`src/rtl/axis_vid_par_pkg.sv`:
```
// Shared types for the AXI4-Stream video to parallel video timing path:
// sequencer states, the per-axis raster timing record and total/width helpers.
package axis_vid_par_pkg;

  typedef enum logic [1:0] {
    S_DROP = 2'd0,
    S_WAIT = 2'd1,
    S_RUN  = 2'd2
  } state_t;

  typedef struct packed {
    int unsigned active;
    int unsigned fp;
    int unsigned sync;
    int unsigned bp;
  } vid_timing_t;

  localparam vid_timing_t H_TIMING_DEFAULT = '{active: 1920, fp: 88, sync: 44, bp: 148};
  localparam vid_timing_t V_TIMING_DEFAULT = '{active: 1080, fp: 4,  sync: 5,  bp: 36};

  // Clocks per line / lines per frame for one axis.
  function automatic int unsigned timing_total(input vid_timing_t t);
    return t.active + t.fp + t.sync + t.bp;
  endfunction

  // Counter width able to hold 0..total-1 (never narrower than one bit).
  function automatic int unsigned counter_width(input int unsigned total);
    return (total > 32'd1) ? $clog2(total) : 32'd1;
  endfunction

endpackage

```
`src/rtl/vid_timing_gen.sv`:
```
// Free-running raster generator: h/v counters, per-position strobes for the
// sequencer and the registered de/hsync/vsync decode (one clock behind h,v).
module vid_timing_gen
  import axis_vid_par_pkg::*;
#(
  parameter vid_timing_t H_T      = H_TIMING_DEFAULT,
  parameter vid_timing_t V_T      = V_TIMING_DEFAULT,
  parameter logic        SYNC_POL = 1'b1
) (
  input  logic i_clk,
  input  logic i_rst,
  output logic o_act,
  output logic o_first,
  output logic o_eol,
  output logic o_mid_line,
  output logic o_frame_end,
  output logic o_de,
  output logic o_hsync,
  output logic o_vsync
);

  localparam int unsigned H_TOTAL = timing_total(H_T);
  localparam int unsigned V_TOTAL = timing_total(V_T);
  localparam int unsigned HW      = counter_width(H_TOTAL);
  localparam int unsigned VW      = counter_width(V_TOTAL);

  // Range bounds carry one extra bit so a bound equal to TOTAL cannot wrap.
  localparam logic [HW:0]   H_ACT_END  = (HW+1)'(H_T.active);
  localparam logic [HW:0]   H_EOL_X    = (HW+1)'(H_T.active - 32'd1);
  localparam logic [HW:0]   H_SYNC_BEG = (HW+1)'(H_T.active + H_T.fp);
  localparam logic [HW:0]   H_SYNC_END = (HW+1)'(H_T.active + H_T.fp + H_T.sync);
  localparam logic [VW:0]   V_ACT_END  = (VW+1)'(V_T.active);
  localparam logic [VW:0]   V_SYNC_BEG = (VW+1)'(V_T.active + V_T.fp);
  localparam logic [VW:0]   V_SYNC_END = (VW+1)'(V_T.active + V_T.fp + V_T.sync);
  localparam logic [HW-1:0] H_LAST     = HW'(H_TOTAL - 32'd1);
  localparam logic [HW-1:0] H_EOL      = HW'(H_T.active - 32'd1);
  localparam logic [HW-1:0] H_ONE      = HW'(32'd1);
  localparam logic [VW-1:0] V_LAST     = VW'(V_TOTAL - 32'd1);
  localparam logic [VW-1:0] V_ONE      = VW'(32'd1);

  logic [HW-1:0] h_q, h_d;
  logic [VW-1:0] v_q, v_d;
  logic          de_q, de_d;
  logic          hsync_q, hsync_d;
  logic          vsync_q, vsync_d;
  logic [HW:0]   h_ext_s;
  logic [VW:0]   v_ext_s;
  logic          act_s;

  // Next raster position: h wraps every line and v advances on that wrap.
  always_comb begin
    h_d = h_q;
    v_d = v_q;
    if (h_q == H_LAST) begin
      h_d = '0;
      if (v_q == V_LAST) begin
        v_d = '0;
      end else begin
        v_d = v_q + V_ONE;
      end
    end else begin
      h_d = h_q + H_ONE;
    end
  end

  // Decode of the current position into strobes and next registered outputs.
  always_comb begin
    h_ext_s     = {1'b0, h_q};
    v_ext_s     = {1'b0, v_q};
    act_s       = (h_ext_s < H_ACT_END) && (v_ext_s < V_ACT_END);
    o_act       = act_s;
    o_first     = (h_q == '0) && (v_q == '0);
    o_eol       = (h_q == H_EOL);
    o_mid_line  = (h_ext_s < H_EOL_X);
    o_frame_end = (h_q == H_LAST) && (v_q == V_LAST);
    de_d        = act_s;
    hsync_d     = ((h_ext_s >= H_SYNC_BEG) && (h_ext_s < H_SYNC_END)) ? SYNC_POL : ~SYNC_POL;
    vsync_d     = ((v_ext_s >= V_SYNC_BEG) && (v_ext_s < V_SYNC_END)) ? SYNC_POL : ~SYNC_POL;
  end

  // Counter and output registers with synchronous reset to the idle raster.
  always_ff @(posedge i_clk) begin
    if (i_rst) begin
      h_q     <= '0;
      v_q     <= '0;
      de_q    <= 1'b0;
      hsync_q <= ~SYNC_POL;
      vsync_q <= ~SYNC_POL;
    end else begin
      h_q     <= h_d;
      v_q     <= v_d;
      de_q    <= de_d;
      hsync_q <= hsync_d;
      vsync_q <= vsync_d;
    end
  end

  assign o_de    = de_q;
  assign o_hsync = hsync_q;
  assign o_vsync = vsync_q;

endmodule

```
`src/rtl/axis_video_par_timing_ctrl.sv`:
```
// Sequencer for the AXI4-Stream video to parallel video path. Locks stream
// frames (tuser = SOF) to the raster, pulls beats only on active-pixel slots,
// and keeps sticky underflow / line-length error flags.
module axis_video_par_timing_ctrl
  import axis_vid_par_pkg::*;
#(
  parameter int unsigned H_ACTIVE = 1920,
  parameter int unsigned H_FP     = 88,
  parameter int unsigned H_SYNC   = 44,
  parameter int unsigned H_BP     = 148,
  parameter int unsigned V_ACTIVE = 1080,
  parameter int unsigned V_FP     = 4,
  parameter int unsigned V_SYNC   = 5,
  parameter int unsigned V_BP     = 36,
  parameter logic        SYNC_POL = 1'b1
) (
  input  logic i_clk,
  input  logic i_rst,
  input  logic i_s_axis_video_tvalid,
  input  logic i_s_axis_video_tuser,
  input  logic i_s_axis_video_tlast,
  output logic o_s_axis_video_tready,
  output logic o_pix_load,
  output logic o_de,
  output logic o_hsync,
  output logic o_vsync,
  output logic o_locked,
  output logic o_underflow,
  output logic o_eol_err,
  input  logic i_clr_err
);

  localparam vid_timing_t H_T = '{active: H_ACTIVE, fp: H_FP, sync: H_SYNC, bp: H_BP};
  localparam vid_timing_t V_T = '{active: V_ACTIVE, fp: V_FP, sync: V_SYNC, bp: V_BP};

  state_t state_q, state_d;
  logic   underflow_q, underflow_d;
  logic   eol_err_q, eol_err_d;
  logic   tready_s;
  logic   uf_set_s;
  logic   eol_set_s;
  logic   act_s, first_s, eol_s, mid_line_s, frame_end_s;
  logic   tvalid_s, tuser_s, tlast_s;

  assign tvalid_s = i_s_axis_video_tvalid;
  assign tuser_s  = i_s_axis_video_tuser;
  assign tlast_s  = i_s_axis_video_tlast;

  vid_timing_gen #(
    .H_T      (H_T),
    .V_T      (V_T),
    .SYNC_POL (SYNC_POL)
  ) u_timing (
    .i_clk       (i_clk),
    .i_rst       (i_rst),
    .o_act       (act_s),
    .o_first     (first_s),
    .o_eol       (eol_s),
    .o_mid_line  (mid_line_s),
    .o_frame_end (frame_end_s),
    .o_de        (o_de),
    .o_hsync     (o_hsync),
    .o_vsync     (o_vsync)
  );

  // Lock FSM next state, stream ready and error-set strobes.
  always_comb begin
    state_d   = state_q;
    tready_s  = 1'b0;
    uf_set_s  = 1'b0;
    eol_set_s = 1'b0;
    case (state_q)
      S_DROP: begin
        // Discard anything that is not SOF; hold the SOF beat.
        tready_s = ~(tvalid_s & tuser_s);
        if (tvalid_s & tuser_s) begin
          state_d = S_WAIT;
        end else begin
          state_d = S_DROP;
        end
      end
      S_WAIT: begin
        // SOF is held until the raster is about to start a new frame.
        if (frame_end_s) begin
          state_d = S_RUN;
        end else begin
          state_d = S_WAIT;
        end
      end
      S_RUN: begin
        // A SOF is only taken on the first pixel of a raster frame.
        tready_s = act_s & ~(tuser_s & ~first_s);
        if (act_s & ~tvalid_s) begin
          uf_set_s = 1'b1;
          state_d  = S_DROP;
        end else if (act_s & tuser_s & ~first_s) begin
          eol_set_s = 1'b1;
          state_d   = S_WAIT;
        end else if (act_s) begin
          // Beat consumed: tlast must mark exactly the last active pixel.
          if ((eol_s & ~tlast_s) | (tlast_s & mid_line_s)) begin
            eol_set_s = 1'b1;
          end else begin
            eol_set_s = 1'b0;
          end
        end else begin
          state_d = S_RUN;
        end
      end
      default: begin
        state_d = S_DROP;
      end
    endcase
  end

  // Sticky flags: a new error in the same cycle as a clear keeps the flag set.
  always_comb begin
    if (uf_set_s) begin
      underflow_d = 1'b1;
    end else if (i_clr_err) begin
      underflow_d = 1'b0;
    end else begin
      underflow_d = underflow_q;
    end
    if (eol_set_s) begin
      eol_err_d = 1'b1;
    end else if (i_clr_err) begin
      eol_err_d = 1'b0;
    end else begin
      eol_err_d = eol_err_q;
    end
  end

  // State and flag registers with synchronous reset.
  always_ff @(posedge i_clk) begin
    if (i_rst) begin
      state_q     <= S_DROP;
      underflow_q <= 1'b0;
      eol_err_q   <= 1'b0;
    end else begin
      state_q     <= state_d;
      underflow_q <= underflow_d;
      eol_err_q   <= eol_err_d;
    end
  end

  assign o_s_axis_video_tready = tready_s;
  assign o_pix_load            = tvalid_s & tready_s;
  assign o_locked              = (state_q == S_RUN);
  assign o_underflow           = underflow_q;
  assign o_eol_err             = eol_err_q;

endmodule
```
`config.mk`:
```
export PLATFORM = asap7
export DESIGN_NAME = axis_video_par_timing_ctrl
export DESIGN_NICKNAME = d
export VERILOG_FILES = /design/src/rtl/axis_vid_par_pkg.sv /design/src/rtl/vid_timing_gen.sv /design/src/rtl/axis_video_par_timing_ctrl.sv
export SDC_FILE = /design/constraint.sdc
export NUM_CORES = 1
export LEC_CHECK = 0
export BUFFER_PORTS_ARGS = -buffer_cell BUFx3_ASAP7_75t_R
export CORE_AREA = 1 1 7.6 10.4
export CORNER = TC
export DETAILED_ROUTE_END_ITERATION = 10
export DIE_AREA = 0 0 8.6 11.4
export PLACE_DENSITY = 0.58
export SETUP_SLACK_MARGIN = 50.0
export SLEW_MARGIN = 10
export SYNTH_ARGS = -nofsm -noshare
export SYNTH_HDL_FRONTEND = slang
export SYNTH_SLANG_ARGS = --single-unit
```
`constraint.sdc`:
```
# times in ps, capacitances in fF
create_clock -name i_clk -period 523 [get_ports i_clk]
set_input_delay 52.3 -clock i_clk [delete_from_list [all_inputs] [get_ports i_clk]]
set_output_delay 52.3 -clock i_clk [all_outputs]
set_load 1 [all_outputs]
```
==> impl_metrics.yaml, run 1 <==
setup_path:
  start_kind: "register"
  timing.rr.start: "u_timing.h_q[5]"
  worstPathMaxFanout: 6
  ff2ff_setup_slack_ps: 194
  timing.rr.end: "u_timing.v_q[10]"
  worstPathArrival_ps: 316
  critPathKind: "reg -> out"
  crit_required_ps: 471
  worstRegToRegCells: 5
  end_kind: "output pin"
final_layout:
  nNetsFinal: 208
  seqCellArea_sq_um: 8.75
  multiInputGateArea_sq_um: 13.2
  drive_gt1_frac: 0.310
  num-fill-cells: 321
  syn_to_final_growth_pct: 14.6
  antennaDiodeCount: 0
  stdcell_area_sq_um: 26.9
yosys:
  yosysMostFrequentCell: "DFFHQNx1"
  syn-cell-area_sq_um: 23.5
  yosys_warnings: 1
  yosysSeqAreaShare: 0.372
  ys_types: 31
  avgSynthCellArea_sq_um: 0.126
  synth_area_leaders: "DFFHQNx1, AND3x1, AND2x2"
  synth_seq_cells: 30
  yosysTopAreaCell: "DFFHQNx1"
  synth_async_sr_flop_share: 0
  syn_nets: 192
  synth_commonest_cells: "DFFHQNx1, INVx1, AND3x1, AND2x2, NAND2x1"
  syn_inst: 186
  synth-main-ff-cell: "DFFHQNx1"
  yosysTopAreaCellShare: 0.372
clock_network:
  cts-buffers-inserted: 5
  cts_hold_buf: 0
  postCtsSetupBuffers: 0
  cts_tree: "built"
  cts.reportedPaths.clkPinSlew_ps: 28
  clockBufferDepth: 2
  clk_latency_ps: 51
  cts_root_buf: "BUFx2"
  cts.sinks: 30
  cts_htree_levels: 2
  cts_resized: 0
timing:
  period_share: 0.703
  rsz0062_at_grt: "no"
  drv_slew: 0
  fmax_mhz: 2720
  finClkSkew_ps: 5.43
  hold_slack_ps: 23.1
  hold_violations: 0
  worst_pin_slew_ps: 106
  totalNegativeSetupSlack_ps: 0
  slew_headroom: 0.670
  setup_viol: 0
  fin_crit_ps: 368
global_route:
  grt_pass1_wl_microns: 677
  gr-total-overflow: 0
  grt_max_degree: 14
  grt.total_usage: 0.0522
  grt_pass1_vias: 1594
job:
  maxCapViolCount: 0
die:
  fp.dieH_microns: 11.4
  die_area_sq_um: 98.0
  core_area_sq_um: 60.0
  io_pins: 14
  die_x_microns: 8.60
  num_rows: 34
  start_util: 0.392
route:
  vias: 1622
  firstDrtPassIters: 3
  drc: 0
  wl_per_cell_microns: 1.45
  drt_iter0_markers: 19
  via_per_inst: 5.99
  ant_nets: 0
  wl_microns: 394
worst_hold_path:
  hold_class: "in -> reg"
  whs_path_depth: 2
  hold_end: "o_underflow"
  hold_start: "i_rst"
power:
  cellLeakagePower_nw: 24.3
  vdd_ir_drop_max_v: 0.000879
  power_density_nw_per_um2: 4620
placement:
  dp_hpwl_microns: 305
  gp_congestion: 0.534
  dpl_cell_area_sq_um: 26.2
  io_buffers: 13
run_status:
  outcome: "completed"
[sequential cells by signal, summed over array words and instances, names as in the netlist]
| register | cells |
|---|---|
| u_timing.o_hsync | 1 |
| u_timing.o_vsync | 1 |
| state_q | 2 |
| o_eol_err | 1 |
| u_timing.o_de | 1 |
| u_timing.h_q | 12 |
| u_timing.v_q | 11 |
| o_underflow | 1 |
[cells by family after synthesis]
family                    Yosys count  share of synthesized area
AOI/OAI and AO/OA                  27                      0.140
and+or+nand+nor                    92                      0.372
buffers and inverters              30                     0.0670
xor gates and xnor gates            7                     0.0484
DFF                                30                      0.372
[worst max-delay path, cell delays in order, from the launching register on]
cell	delay (ps)
DFFHQNx1	74
OR2x2	35
OR4x1	48
NAND3x1	39
NOR2x1	17
AO32x1	32
BUFx3	19
[worst max-delay path by stage]
stage                     cells after the start            start  slack [ps]                     to
after global routing                          6  u_timing.h_q[7]         143  o_s_axis_video_tready
after global placement                        5  u_timing.h_q[5]         200        u_timing.v_q[5]
after detailed placement                      5  u_timing.h_q[5]         194       u_timing.v_q[10]
after floorplan                               5  u_timing.h_q[1]         239       u_timing.h_q[11]
after CTS                                     6  u_timing.h_q[7]         155  o_s_axis_video_tready
final                                         6  u_timing.h_q[7]         155  o_s_axis_video_tready
[cells in the final DEF (no fill, tap or decap)]
cell and count:
AOI21x1 6, NOR3x1 2, OR3x2 1, OAI21x1 2
OA211x2 2, OA21x2 5, AND2x2 14, NAND3x1 2
NOR2x1 10, OR5x1 1, AOI211x1 2, DFFHQNx1 30
NAND2x1 12, AND5x1 7, OA31x2 1, OR4x1 2
XNOR2x1 1, AND4x1 6, XNOR2x2 4, OA33x2 1
BUFx3 13, BUFx10 1, AO31x2 1, BUFx4f 1
AND3x2 3, OR3x1 7, AO21x1 5, BUFx2 6
AO32x1 2, XOR2x2 2, OR2x2 8, AND3x1 17
INVx1 26
[metrics by stage]
| stage | setup slack [ps] | instances | utilization | power [mW] |
|---|---|---|---|---|
| after floorplan | 239 | 186 | - | 0.0793 |
| after global placement | 200 | 263 | 0.437 | 0.0814 |
| after detailed placement | 194 | 263 | 0.437 | 0.0814 |
| after CTS | 155 | 271 | 0.449 | 0.126 |
| after global routing | 143 | 271 | 0.449 | 0.128 |
| final | 155 | 271 | 0.449 | 0.125 |
[final cells by class]
cell class                      instances  area share
Tap cell                               68      0.0736
Clock buffer                            8      0.0281
Multi-Input combinational cell        126       0.489
Inverter                               26      0.0422
Timing Repair Buffer                   13      0.0422
Sequential cell                        30       0.325
[power breakdown]
group	switching (mW)	internal (mW)	total, mW
logic	0.00405	0.00471	0.00878
clock network	0.0231	0.0230	0.0461
registers	0.00142	0.0683	0.0697
[routing by layer]
layer / share of wire / wire length [microns] / vias to the layer above / global-route usage
M2: 0.38 / 151 / 879 / 0.102
M3: 0.53 / 210 / 65 / 0.113
M4: 0.058 / 23 / 9 / 0.0185
M1: - / - / 669 / -
M6: 0 / 0 / 0 / 0
M5: 0.023 / 9 / 0 / 0.0191
M7: 0 / 0 / - / 0
No activity file was read; power rests on OpenSTA's default activity.
==> inputs of run 2 (changes only) <==
--- a/config.mk
+++ b/config.mk
@@ -5,12 +5,13 @@
 export SDC_FILE = /design/constraint.sdc
 export NUM_CORES = 1
 export LEC_CHECK = 0
+export ABC_AREA = 1
 export BUFFER_PORTS_ARGS = -buffer_cell BUFx3_ASAP7_75t_R
-export CORE_AREA = 1 1 7.6 10.4
+export CORE_AREA = 1 1 8.1 11.1
 export CORNER = TC
 export DETAILED_ROUTE_END_ITERATION = 10
-export DIE_AREA = 0 0 8.6 11.4
-export PLACE_DENSITY = 0.58
+export DIE_AREA = 0 0 9.1 12.1
+export PLACE_DENSITY = 0.57
 export SETUP_SLACK_MARGIN = 50.0
 export SLEW_MARGIN = 10
 export SYNTH_ARGS = -nofsm -noshare
==> constraint.sdc (replaced) <==
# times in ps, capacitances in fF
create_clock -name i_clk -period 380 [get_ports i_clk]
set_input_delay 38 -clock i_clk [delete_from_list [all_inputs] [get_ports i_clk]]
set_output_delay 38 -clock i_clk [all_outputs]
set_load 1 [all_outputs]
==> run 2 against run 1 <==
  * Core utilization down 0.11 points
  * Wire length is 11% higher
  * Non-clock buffer count grew 12
  * Combinational power rose by 61%
  * Hold slack got worse by 14 ps
==> impl_metrics.yaml, run 2 <==
global_route:
  gr-total-overflow: 0
  grt_pass1_wl_microns: 758
  grt_pass1_vias: 1779
  grt_max_degree: 12
  grt.total_usage: 0.0556
power:
  cellLeakagePower_nw: 30.2
  vdd_ir_drop_max_v: 0.00153
  finalPower_mw: 0.173
  power_density_nw_per_um2: 5470
route:
  firstDrtPassIters: 4
  wl_m3_microns: 235
  wl_m2_microns: 166
  wl_microns: 438
  vias: 1733
  wl_m4_microns: 17
  wl_per_cell_microns: 1.36
  drt_iter0_markers: 29
  via_per_inst: 5.38
  ant_nets: 0
  drc: 0
setup_path:
  end_kind: "output pin"
  timing.rr.start: "u_timing.h_q[9]"
  critPathKind: "reg -> out"
  crit_start: "u_timing.h_q[8]"
  worstPathArrival_ps: 291
  worstPathMaxFanout: 3
  start_kind: "register"
  crit_required_ps: 342
  ff2ff_setup_slack_ps: 77
yosys:
  syn_nets: 227
  syn_inst: 221
  synth-main-ff-cell: "DFFHQNx1"
  yosysTopAreaCell: "DFFHQNx1"
  yosysSeqAreaShare: 0.325
  yosys_warnings: 1
  syn-cell-area_sq_um: 26.9
  yosysMostFrequentCell: "INVx1"
  synth_async_sr_flop_share: 0
  ys_types: 34
  synth_commonest_cells: "INVx1, DFFHQNx1, NOR2x1, AND3x1, NAND2x1"
  avgSynthCellArea_sq_um: 0.122
  yosysTopAreaCellShare: 0.325
  synth_area_leaders: "DFFHQNx1, INVx1, AOI21x1"
  synth_seq_cells: 30
final_layout:
  seqCellArea_sq_um: 8.79
  final_cell_mix: "INVx1, DFFHQNx1, BUFx3"
  final_common_cell: "INVx1"
  multiInputGateArea_sq_um: 15.9
  syn_to_final_growth_pct: 17.5
  num-fill-cells: 364
  nNetsFinal: 253
  antennaDiodeCount: 0
  reg_top3: "u_timing.h_q: 12 flops, u_timing.v_q: 11 flops, state_q: 2 flops"
  drive_gt1_frac: 0.343
  largest_register_ffs: 12
  regMostFlops: "u_timing.h_q"
die:
  num_rows: 37
  fp.dieH_microns: 12.1
  core_area_sq_um: 70.7
  io_pins: 14
  die_area_sq_um: 110
  start_util: 0.381
  die_x_microns: 9.10
timing:
  slew_headroom: 0.685
  hold_slack_ps: 9.12
  finClkSkew_ps: 5.25
  fmax_mhz: 3040
  fin_crit_ps: 329
  totalNegativeSetupSlack_ps: 0
  setup_viol: 0
  period_share: 0.865
  worst_pin_slew_ps: 101
  drv_slew: 0
  hold_violations: 0
  rsz0062_at_grt: "yes"
placement:
  io_buffers: 13
  gp_congestion: 0.511
  dp_hpwl_microns: 340
clock_network:
  cts_tree: "built"
  clk_latency_ps: 52
  clockBufferDepth: 2
  cts_hold_buf: 0
  cts.sinks: 30
  cts_htree_levels: 2
  cts.reportedPaths.clkPinSlew_ps: 31
  cts_root_buf: "BUFx2"
  cts-buffers-inserted: 5
job:
  maxCapViolCount: 0
run_status:
  outcome: "completed"
worst_hold_path:
  hold_class: "in -> reg"
  hold_start: "i_rst"
-- run 2: cell count changes in the layout (fill, tap and decap cells not counted), moves of 5 or more --
cell,delta
AND5x1,-6
AOI21x1,+7
BUFx3,+10
INVx1,+9
NAND2x2,+5
NOR2x1,+7
NOR2x2,+8
OAI21x1,+6
OR2x2,-8
-- run 2: layout make-up --
| class | instances | share of cell area |
|---|---|---|
| repair buffers | 25 | 0.0727 |
| multi-input cells | 147 | 0.503 |
| inverters | 38 | 0.0548 |
| well taps | 74 | 0.0681 |
| clock buffers | 8 | 0.0239 |
| flip-flops and latches | 30 | 0.278 |
-- run 2: kinds of logic after synthesis --
kind of cell,share of synthesized area
XOR/XNOR,0.0249
AND/OR/NAND/NOR,0.417
buffers and inverters,0.0866
flip-flops,0.325
AO/OA/AOI/OAI,0.147
-- run 2: timing repair --
item | 4_1_cts | 5_1_grt
endpoints found under the setup margin | 2 | 1
setup buffers | 12 | 0
gates resized for setup | 5 | 0
pin swaps | 5 | 1
hold endpoints to repair | 0 | 0
gates cloned | 0 | 0
-- run 2: metal layers --
metal  vias up  global-route usage  part of all wire
M6           0                   0                 0
M4          14              0.0171             0.039
M1         762                   -                 -
M2         908               0.105              0.38
M5           2              0.0260             0.041
M7           -                   0                 0
M3          47               0.121              0.54
-- run 2: per-stage QoR --
| step | instance area, sq um | setup slack [ps] | instances | utilization |
|---|---|---|---|---|
| final | 31.7 | 51.5 | 322 | 0.448 |
| after global routing | 31.7 | 38.3 | 322 | 0.448 |
| after CTS | 31.7 | 47.6 | 322 | 0.448 |
| after detailed placement | 29.6 | 91.9 | 302 | 0.419 |
| after global placement | 29.6 | 93.9 | 302 | 0.419 |
| after floorplan | 26.9 | 114 | 221 | - |
-- run 2: report_power, final --
part           internal (mW)  switching, mW
registers             0.0938       0.000767
clock network         0.0316         0.0330
logic                0.00676        0.00733
total                  0.132         0.0411
-- run 2: final timing paths --
kind / to / cells after the start
hold reg to reg: u_timing.h_q[11] / 1
setup reg to reg: u_timing.v_q[7] / 6
setup / recovery: o_pix_load / 8
hold / removal: u_timing.v_q[10] / 2
-- run 2: critical path: stages, from the launching register on --
cell and delay, ps:
DFFHQNx2 70, BUFx6f 23, NAND2x2 7, OR3x1 32, OR3x1 32, OAI21x1 16, AO21x2 24, AND2x4 19
BUFx6f 14
